`src/rtl/quiz_buzzer_ctrl.sv`:
```
// quiz_buzzer_ctrl: N-player quiz buzzer arbiter with countdown timeout, lowest-index tie-break and beep pulse.
// Define FALSE_START_EN to latch IDLE presses as fouls and mask that player in the next round.
module quiz_buzzer_ctrl #(
  parameter int N_PLAYERS   = 8,
  parameter int ID_W        = 4,
  parameter int SEC_CYCLES  = 50_000_000,
  parameter int COUNT_INIT  = 20,
  parameter int BEEP_CYCLES = 25_000_000
) (
  input  logic                 clk,
  input  logic                 rst,
  input  logic [N_PLAYERS-1:0] player_btn,
  input  logic                 start_pulse,
  input  logic                 clear_pulse,
  output logic [1:0]           state_o,
  output logic                 winner_valid,
  output logic [ID_W-1:0]      winner_id,
  output logic [7:0]           count_sec,
  output logic                 beep,
  output logic                 foul_valid,
  output logic [ID_W-1:0]      foul_id
);

  localparam int PRE_W  = (SEC_CYCLES > 1) ? $clog2(SEC_CYCLES) : 1;
  localparam int BEEP_W = $clog2(BEEP_CYCLES + 1);

  typedef enum logic [1:0] {
    S_IDLE    = 2'd0,
    S_ARMED   = 2'd1,
    S_LOCKED  = 2'd2,
    S_TIMEOUT = 2'd3
  } state_t;

  state_t               r_state;
  state_t               w_state_nxt;
  logic [PRE_W-1:0]     r_presc;
  logic [7:0]           r_count;
  logic [ID_W-1:0]      r_winner_id;
  logic [BEEP_W-1:0]    r_beep_cnt;
  logic [N_PLAYERS-1:0] w_live;
  logic                 w_any_live;
  logic [ID_W-1:0]      w_win_id;
  logic                 w_wrap;
  logic                 w_end_round;

`ifdef FALSE_START_EN
  logic                 r_foul_valid;
  logic [ID_W-1:0]      r_foul_id;
  logic [N_PLAYERS-1:0] r_mask;

  // Mask is zero until a foul is latched, so IDLE sees the raw buttons.
  assign w_live = player_btn & ~r_mask;
`else
  assign w_live = player_btn;
`endif

  assign w_any_live = |w_live;
  assign w_wrap     = (r_presc == PRE_W'(SEC_CYCLES - 1));

  always_comb begin
    logic w_found;
    w_found  = 1'b0;
    w_win_id = '0;
    for (int unsigned i = 0; i < N_PLAYERS; i++) begin
      if (w_live[i] && !w_found) begin
        w_found  = 1'b1;
        w_win_id = ID_W'(i + 1);
      end
    end
  end

  always_ff @(posedge clk or posedge rst) begin
    if (rst) r_state <= S_IDLE;
    else     r_state <= w_state_nxt;
  end

  always_comb begin
    w_state_nxt = r_state;
    case (r_state)
      S_IDLE:  if (start_pulse) w_state_nxt = S_ARMED;
      S_ARMED: begin
        if (clear_pulse)                     w_state_nxt = S_IDLE;
        else if (w_any_live)                 w_state_nxt = S_LOCKED;
        else if (w_wrap && r_count == 8'd1)  w_state_nxt = S_TIMEOUT;
      end
      default: if (clear_pulse) w_state_nxt = S_IDLE;
    endcase
  end

  always_comb begin
    state_o      = r_state;
    winner_valid = (r_state == S_LOCKED);
    winner_id    = r_winner_id;
    count_sec    = r_count;
    beep         = (r_beep_cnt != '0);
`ifdef FALSE_START_EN
    foul_valid   = r_foul_valid;
    foul_id      = r_foul_id;
`else
    foul_valid   = 1'b0;
    foul_id      = '0;
`endif
  end

  assign w_end_round = (r_state == S_ARMED) &&
                       ((w_state_nxt == S_LOCKED) || (w_state_nxt == S_TIMEOUT));

  always_ff @(posedge clk or posedge rst) begin
    if (rst) begin
      r_presc     <= '0;
      r_count     <= 8'(COUNT_INIT);
      r_winner_id <= '0;
    end else begin
      case (r_state)
        S_IDLE: begin
          if (start_pulse) begin
            r_presc <= '0;
            r_count <= 8'(COUNT_INIT);
          end
        end
        S_ARMED: begin
          if (clear_pulse) begin
            r_presc     <= '0;
            r_count     <= 8'(COUNT_INIT);
            r_winner_id <= '0;
          end else begin
            // A press on the wrap edge still takes the decrement, so 1->0 with a press locks at 0.
            r_presc <= w_wrap ? '0 : r_presc + PRE_W'(1);
            if (w_wrap && r_count != 8'd0) r_count <= r_count - 8'd1;
            if (w_any_live)                r_winner_id <= w_win_id;
          end
        end
        default: begin
          if (clear_pulse) begin
            r_count     <= 8'(COUNT_INIT);
            r_winner_id <= '0;
          end
        end
      endcase
    end
  end

  always_ff @(posedge clk or posedge rst) begin
    if (rst)                    r_beep_cnt <= '0;
    else if (clear_pulse)       r_beep_cnt <= '0;
    else if (w_end_round)       r_beep_cnt <= BEEP_W'(BEEP_CYCLES);
    else if (r_beep_cnt != '0)  r_beep_cnt <= r_beep_cnt - BEEP_W'(1);
  end

`ifdef FALSE_START_EN
  always_ff @(posedge clk or posedge rst) begin
    if (rst) begin
      r_foul_valid <= 1'b0;
      r_foul_id    <= '0;
      r_mask       <= '0;
    end else if (clear_pulse && r_state != S_IDLE) begin
      r_foul_valid <= 1'b0;
      r_foul_id    <= '0;
      r_mask       <= '0;
    end else if (r_state == S_IDLE && !r_foul_valid && w_any_live) begin
      r_foul_valid <= 1'b1;
      r_foul_id    <= w_win_id;
      r_mask       <= N_PLAYERS'(1) << (w_win_id - ID_W'(1));
    end
  end
`endif

endmodule

```
`config.mk`:
```
export PLATFORM = asap7
export DESIGN_NAME = quiz_buzzer_ctrl
export DESIGN_NICKNAME = d
export VERILOG_FILES = /design/src/rtl/quiz_buzzer_ctrl.sv
export SDC_FILE = /design/constraint.sdc
export NUM_CORES = 1
export LEC_CHECK = 0
export BUFFER_PORTS_ARGS = -buffer_cell BUFx2_ASAP7_75t_R
export CORE_MARGIN = 1.5
export CORE_UTILIZATION = 47
export CORNER = TC
export DETAILED_ROUTE_END_ITERATION = 7
export PLACE_DENSITY = 0.67
export SYNTH_ARGS = -nofsm -noshare
export SYNTH_HDL_FRONTEND = slang
export SYNTH_SLANG_ARGS = --single-unit
```
`constraint.sdc`:
```
# times in ps, capacitances in fF
create_clock -name clk -period 490 [get_ports clk]
set_clock_uncertainty 15 [all_clocks]
set_input_delay 73.5 -clock clk [delete_from_list [all_inputs] [get_ports clk]]
set_output_delay 73.5 -clock clk [all_outputs]
set_load 2 [all_outputs]
```
==> reports/results.tsv, run 1 <==
metric	value	unit
fillerInstances	609	
drtPass1Iterations	4	
clk_latency	62	ps
drtAntennaViolNets	0	
hpwlAfterDp	721	um
leakage	0.0419	uW
ys_ff_latch	65	
worst_slew_pin_slew	160	ps
io_buffers	27	
synth_cells	387	
hold_class	in2async	
layout_common_cells	DFFASRHQNx1, TIEHIx1, INVx1	
areaGrowthSynthToFinish	12.5	%
diodes	0	
initial_utilization	48.8	%
dr_wl_m3	513	um
root_buffer	BUFx4	
slew_headroom	50.0	%
total_power	495	uW
synth_cell_type_count	32	
h-tree-depth	3	
fin_crit	415	ps
critical_path.slowest_cell	DFFASRHQNx1	
grt_max_degree	48	
timing.final.crit_share	84.7	%
ys_warn_count	1	
hold_violations	0	
fin_setup_tns	0	ps
maxCapViolCount	0	
synth_area_per_cell	0.144	um2
num_rows	39	
cts_resized	0	
m4WireLength	73	um
cts_tree	done	
max_freq	2410	MHz
grt_first_pass_wirelength	1670	um
final_max_slew_viol_count	0	
grt_pass1_vias	3675	
startpoint_type	flop	
critPathCaptureType	output port	
die_w	13.9	um
drt-total-wl	1020	um
critical-path-top-delay-family	simple AND/OR/NAND/NOR gates	
io_pins	33	
combPwrFrac	42.4	%
vias	4005	
overflow	0	
path_common_cell	AND4x1	
syn_area	55.8	um2
outcome	finished, final reports clean	
wl_per_cell	1.85	um
required	402	ps
power_frac_clock	20.8	%
cts_hold_buf	0	
internal-power	307	uW
cp.buffers_inverters	2	
power.switching	188	uW
postCtsSetupBuffers	0	
power.density	7890	mW/mm2
crit_arrival	327	ps
nNetsFinal	483	
dieHeight	13.9	um
crit_type	reg2out	
cp_max_fo	10	
rsz0062_at_grt	false	
yosysTopAreaCell	DFFASRHQNx1	
via_per_inst	7.27	
setup_viol	0	
cts_buffers	9	
p_sw_share	38.0	%
grt_usage	6.48	%
fp.coreArea	114	um2
drc	0	
ir_drop	0.00396	V
wl_m2	400	um
drive_gt1_share	25.2	%
synth.area.top_cells	DFFASRHQNx1, OAI21x1, OA211x2	
cts_buffer_depth	2	
cts_sinks	65	
ys_seq_area_share	44.2	%
fin_util	54.9	%
place_congestion	0.536	
seq_power_share	36.8	%
clkSlewWorstSetupHoldPaths	21	ps
dieArea	193	um2
crit_chain	AND4x1 > AND4x1 > AND2x2 > INVx1 > BUFx2	
slowest_delay	77	ps
synth_top_area_share	44.2	%
first_iter_violations	81	
[kinds of logic after synthesis]
logic type             count (synthesis)  synth area share, %
XOR/XNOR                              19                 5.46
AO/OA/AOI/OAI                         91                 18.8
buffers and inverters                 60                 6.22
flip-flops                            65                 44.2
AND/OR/NAND/NOR                      150                 25.2
other                                  2                0.157
[through the flow]
step	instances	hold WS, ps	setup slack [ps]	area, um2
finish	551	10.5	74.7	62.7
global route	551	10.0	59.5	62.7
CTS	551	10.2	73.9	62.7
detailed placement	538	43.7	111	61.3
global placement	538	43.0	118	61.3
floorplan	455	41.0	149	58.7
[cell type report]
cell class	instances	area, um2	share of cell area (%)
clock buffers	13	1.44	2.30
inverters	36	1.59	2.53
multi-input cells	260	27.6	44.0
flip-flops and latches	65	24.6	39.3
well taps	78	2.27	3.63
tie cells	70	3.06	4.88
repair buffers	29	2.14	3.42
[registers in the layout, indices dropped and copies added, names as in the netlist]
signal	count
r_beep_cnt	25
state_o	2
count_sec	8
r_presc	26
winner_id	4
[layer usage]
layer / GRT usage (%) / vias to the layer above / share of wire, %
M7: 0 / - / 0
M6: 0 / 0 / 0
M5: 2.57 / 0 / 3.3
M4: 1.32 / 38 / 7.2
M3: 13.0 / 198 / 50
M2: 14.8 / 2271 / 39
M1: - / 1498 / -
[worst paths after layout]
| path | start | end | slack (ps) | cells after the start |
|---|---|---|---|---|
| setup / recovery | r_beep_cnt[1] | beep | 75 | 5 |
| hold reg to reg | winner_id[0] | winner_id[0] | 42 | 1 |
| setup reg to reg | r_presc[12] | r_presc[23] | 102 | 5 |
| max in group asynchronous | rst | r_beep_cnt[11] | 329 | 3 |
| hold / removal | rst | r_presc[10] | 11 | 2 |
| min in group clk | player_btn[7] | winner_id[3] | 19 | 2 |
[synth_stat cells]
cell and number:
XNOR2x2 11, AO211x2 1, AOI21x1 7, TIELOx1 1
OAI21x1 23, OR3x1 24, AND2x2 19, AND3x1 28
BUFx6f 2, AO21x2 1, AO32x1 16, TIEHIx1 1
OR4x2 1, OA31x2 1, NOR3x1 1, OAI22x1 2
AO21x1 13, DFFASRHQNx1 65, BUFx2 22, AO22x1 2
AND4x1 19, OA211x2 22, OA21x2 3, AND5x1 4
OR2x2 9, XOR2x2 8, INVx1 36, NOR2x1 8
NAND2x1 16, OR5x1 4, OR4x1 16, NAND3x1 1
[power groups by stage]
stage | sequential [uW] | combinational (uW) | clock (uW)
4_1_cts | 182 | 210 | 105
2_1_floorplan | 179 | 196 | 0
3_5_place_dp | 185 | 209 | 0
5_1_grt | 185 | 221 | 110
6_report | 182 | 210 | 103
3_3_place_gp | 185 | 207 | 0
Note: power is estimated with default switching activity, not from simulation.
==> run 2: changes to the inputs <==
==> constraint.sdc (replaced) <==
# times in ps, capacitances in fF
create_clock -name clk -period 430 [get_ports clk]
set_clock_uncertainty 15 [all_clocks]
set_input_delay 64.5 -clock clk [delete_from_list [all_inputs] [get_ports clk]]
set_output_delay 64.5 -clock clk [all_outputs]
set_load 2 [all_outputs]
==> run 2 against run 1 <==
Effect of this change: first-iteration DRC count up 35%; cell count up 1.1%; core utilization up 0.47 points; combinational power up 16%; global-route usage up 0.099 points; critical path depth unchanged.
==> reports/results.tsv, run 2 (same netlist as run 1, synthesis figures left out) <==
metric	value	unit	change
io_buffers	27		unchanged
timing.final.crit_share	94.9	%	
grt_first_pass_wirelength	1730	um	+3.5%
cts_buffers	9		unchanged
crit_arrival	329	ps	+2 ps
drc	0		unchanged
ir_drop	0.00610	V	+54%
postCtsSetupBuffers	0		unchanged
cts_buffer_depth	2		unchanged
instances_no_fill	557		+1.1%
grt_max_degree	41		-15%
grt_usage	6.58	%	+0.099 points
reg2regPathDepth	5		unchanged
rrSetupSlack	47	ps	-55 ps
largest_reg_flops	26		unchanged
internal-power	352	uW	+15%
final_max_slew_viol_count	0		unchanged
drtPass1Iterations	4		unchanged
nNetsFinal	486		+0.62%
fin_crit	408	ps	
critPathCaptureType	output port		
seq_power_share	36.0	%	-0.8 points
crit_type	reg2out		
drive_gt1_share	26.1	%	+0.94 points
slew_headroom	59.0	%	+9.0 points
hold_violations	0		unchanged
p_sw_share	38.8	%	+0.84 points
place_congestion	0.539		+0.52%
hpwlAfterDp	730	um	+1.2%
die_w	13.9	um	unchanged
required	351	ps	-51 ps
dieArea	193	um2	unchanged
crit_chain	AND4x1 > AND4x1 > AND2x2 > INVx1 > BUFx2		
path_common_cell	AND4x1		
overflow	0		unchanged
slowest_delay	77	ps	about the same
setup_viol	0		unchanged
diodes	0		unchanged
cp_max_fo	10		unchanged
reg2reg_from	r_presc[13]		
maxCapViolCount	0		unchanged
initial_utilization	48.8	%	unchanged
r2r-end	r_presc[24]		
place_area	61.6	um2	+0.52%
outcome	finished, final reports clean		
final_cell_area	63.3	um2	+0.86%
drt-total-wl	1030	um	+0.78%
cts_tree	done		
cts_resized	0		unchanged
dieHeight	13.9	um	unchanged
root_buffer	BUFx4		
io_pins	33		unchanged
wl_per_cell	1.85	um	-0.30%
combPwrFrac	42.3	%	about the same
num_rows	39		unchanged
leakage	0.0427	uW	+1.9%
max_freq	2450	MHz	
cts_sinks	65		unchanged
fp.coreArea	114	um2	unchanged
h-tree-depth	3		unchanged
worst_slew_pin_slew	131	ps	-28.8 ps
hold_class	in2async		
total_power	576	uW	+16%
vias	4027		+0.55%
rsz0062_at_grt	false		
clkSlewWorstSetupHoldPaths	23	ps	+2 ps
clk_latency	62	ps	about the same
fin_setup_tns	0	ps	unchanged
cts_hold_buf	0		unchanged
areaGrowthSynthToFinish	13.4	%	
power_frac_clock	21.7	%	+0.9 points
top_register	r_presc		
power.density	9100	mW/mm2	+15%
drtAntennaViolNets	0		unchanged
startpoint_type	flop		
via_per_inst	7.23		-0.53%
layout_common_cells	DFFASRHQNx1, TIEHIx1, INVx1		
power.switching	224	uW	+19%
critical_path.slowest_cell	DFFASRHQNx1		
place_inst	541		+0.56%
whs	9.83	ps	-0.677 ps
first_iter_violations	109		+35%
grt_pass1_vias	3688		+0.35%
[run 2: changes by cell type in the layout (fill, tap and decap cells not counted)]
cell / before / now
BUFx10: 1 / 0
BUFx2: 29 / 28
BUFx3: 2 / 4
BUFx6f: 0 / 1
BUFx8: 1 / 2
INVx3: 0 / 2
INVx4: 0 / 2
[run 2: worst max-delay path by stage]
stage / start / to / slack (ps) / depth (start not counted)
4_1_cts: r_beep_cnt[1] / beep / 19 / 5
3_5_place_dp: r_presc[13] / r_presc[23] / 56 / 5
5_1_grt: r_beep_cnt[1] / beep / 6 / 5
6_report: r_beep_cnt[1] / beep / 22 / 5
3_3_place_gp: r_presc[13] / r_presc[13] / 62 / 5
2_1_floorplan: r_presc[13] / r_presc[21] / 89 / 6
[run 2: final cells by class]
class | count | area (um2)
multi-input combinational | 260 | 27.6
tap | 78 | 2.27
clock inverter | 4 | 0.321
timing repair buffer | 32 | 2.46
clock buffer | 12 | 1.34
tie | 70 | 3.06
inverter | 36 | 1.59
sequential | 65 | 24.6
fill | 621 | 51.0
[run 2: per-stage QoR]
stage / utilization, % / setup slack (ps)
after floorplan: - / 88.9
after global placement: 53.9 / 61.8
after detailed placement: 53.9 / 56.4
after CTS: 55.4 / 18.8
after global routing: 55.4 / 5.74
final: 55.4 / 21.7
[run 2: per-layer routing]
layer | routed length (um) | vias to the layer above | share of wire, % | global-route usage (%)
M4 | 76 | 35 | 7.4 | 1.54
M2 | 404 | 2276 | 39 | 15.3
M7 | 0 | - | 0 | 0
M6 | 0 | 0 | 0 | 0
M3 | 517 | 209 | 50 | 13.1
M5 | 30 | 0 | 2.9 | 2.25
M1 | - | 1507 | - | -
[run 2: power by group through the flow]
stage	clock network, uW	registers [uW]	logic [uW]
after CTS	127	207	243
after global routing	132	211	256
after floorplan	0	204	223
after global placement	0	210	239
final	125	207	244
after detailed placement	0	211	242
[run 2: critical path, delay by kind of cell, from the launching register on]
kind                   cells  cell delay, ps
and+or+nand+nor            3             151
DFF                        1              77
buffers and inverters      2              36
==> run 3: changes to the inputs <==
--- a/config.mk
+++ b/config.mk
@@ -9,7 +9,9 @@
 export CORE_MARGIN = 1.5
 export CORE_UTILIZATION = 47
 export CORNER = TC
+export CTS_BUF_LIST = BUFx16f_ASAP7_75t_R
 export DETAILED_ROUTE_END_ITERATION = 7
+export MAX_ROUTING_LAYER = M5
 export PLACE_DENSITY = 0.67
 export SYNTH_ARGS = -nofsm -noshare
 export SYNTH_HDL_FRONTEND = slang
==> run 3 against run 2 <==
Effect of this change: register-to-register slack better by 4 ps; core utilization up 1.4 points; sequential share of layout area down 0.97 points; critical path type unchanged; cell count unchanged; largest power group unchanged; critical path depth unchanged; clock power up 80%; die area unchanged.
==> reports/results.tsv, run 3 (same netlist as run 1, synthesis figures left out) <==
metric	value	unit	change
power.density	10400	mW/mm2	+15%
path_common_cell	AND4x1		
hold_violations	0		unchanged
fp.coreArea	114	um2	unchanged
overflow	0		unchanged
drtAntennaViolNets	0		unchanged
startpoint_type	flop		
cts_resized	0		unchanged
first_iter_violations	127		+17%
fin_setup_tns	0	ps	unchanged
grt_pass1_vias	3662		-0.70%
layout_setup_ws	39.6	ps	+17.8 ps
leakage	0.0457	uW	+6.9%
nNetsFinal	486		unchanged
layout_common_cells	DFFASRHQNx1, TIEHIx1, INVx1		
drtPass1Iterations	3		-1
grt_max_degree	41		unchanged
place_congestion	0.582		+8.1%
wl_per_cell	1.80	um	-2.5%
cts_sinks	65		unchanged
routed.top_layer	M5		
io_pins	33		unchanged
critical-path-top-delay-family	simple AND/OR/NAND/NOR gates		
cp_max_fo	10		unchanged
slowest_delay	73	ps	-4 ps
root_buffer	BUFx16f		
required	351	ps	about the same
drt-total-wl	1000	um	-2.5%
io_buffers	27		unchanged
cts_hold_buf	0		unchanged
grt_first_pass_wirelength	1670	um	-3.4%
critical_path.slowest_cell	DFFASRHQNx1		
wl_m2	388	um	-4.0%
crit_type	reg2out		
timing.final.crit_share	90.8	%	-4.1 points
num_rows	39		unchanged
maxCapViolCount	0		unchanged
ir_drop	0.00539	V	-12%
h-tree-depth	3		unchanged
largest_reg_flops	26		unchanged
clkSlewWorstSetupHoldPaths	11	ps	-12 ps
die_w	13.9	um	unchanged
areaGrowthSynthToFinish	16.3	%	
diodes	0		unchanged
worst_slew_pin_slew	131	ps	+0.223 ps
vias	3968		-1.5%
dieArea	193	um2	unchanged
top_register	r_presc		
dieHeight	13.9	um	unchanged
crit_chain	AND4x1 > AND4x1 > AND2x2 > INVx1 > BUFx2		
via_per_inst	7.12		-1.5%
drive_gt1_share	25.7	%	-0.42 points
crit_arrival	311	ps	-18 ps
cts_buffers	9		unchanged
m4WireLength	76	um	unchanged
rsz0062_at_grt	false		
cts_buffer_depth	2		unchanged
slew_headroom	59.0	%	-0.070 points
grt_usage	8.35	%	+1.8 points
postCtsSetupBuffers	0		unchanged
hold_class	in2async		
hpwlAfterDp	727	um	-0.34%
setup_viol	0		unchanged
drc	0		unchanged
final_max_slew_viol_count	0		unchanged
max_freq	2560	MHz	+4.6%
critPathCaptureType	output port		
initial_utilization	48.8	%	unchanged
cp.buffers_inverters	2		unchanged
outcome	finished, final reports clean		
cts_tree	done		
clk_latency	48	ps	-14 ps
dr_wl_m3	497	um	-3.9%
dp_slack	56.4	ps	-0.0811 ps
fin_crit	390	ps	-17.8 ps
[run 3: final timing paths]
check                           depth (start not counted)           end           from  slack (ps)
min in group clk                                        2  winner_id[3]  player_btn[7]          29
worst min-delay path                                    2   r_presc[10]            rst          27
worst max register to register                          5    r_presc[1]    r_presc[13]          51
max in group asynchronous                               3    state_o[0]            rst         280
worst max-delay path                                    5          beep  r_beep_cnt[1]          40
worst min register to register                          1  winner_id[0]   winner_id[0]          43
[run 3: final cells by class]
type                    count  area, um2
inverters                  36       1.59
tie cells                  70       3.06
fillers                   609       49.4
clock buffers               9       2.89
repair buffers             32       2.46
multi-input cells         260       27.6
flip-flops and latches     65       24.6
clock inverters             7      0.394
well taps                  78       2.27
[run 3: power breakdown]
part / total, uW / internal, uW / leakage [uW] / switching [uW]
combinational: 242 / 124 / 0.0310 / 118
sequential: 209 / 170 / 0.00975 / 38.9
clock: 225 / 147 / 0.00494 / 78.7
[run 3: layer usage]
| metal | vias to the layer above | track usage [%] |
|---|---|---|
| M1 | 1507 | - |
| M6 | 0 | - |
| M2 | 2237 | 14.7 |
| M5 | 0 | 2.52 |
| M4 | 32 | 1.79 |
| M3 | 192 | 12.4 |
| M7 | - | - |
[run 3: through the flow]
stage / cell area (um2) / instances / hold slack [ps] / total power [uW] / utilization [%]
finish: 64.9 / 557 / 27.3 / 677 / 56.8
floorplan: 58.7 / 455 / 41.0 / 427 / -
detailed placement: 61.6 / 541 / 43.7 / 453 / 53.9
CTS: 64.9 / 557 / 25.6 / 679 / 56.8
global route: 64.9 / 557 / 28.1 / 701 / 56.8
global placement: 61.6 / 541 / 43.1 / 449 / 53.9
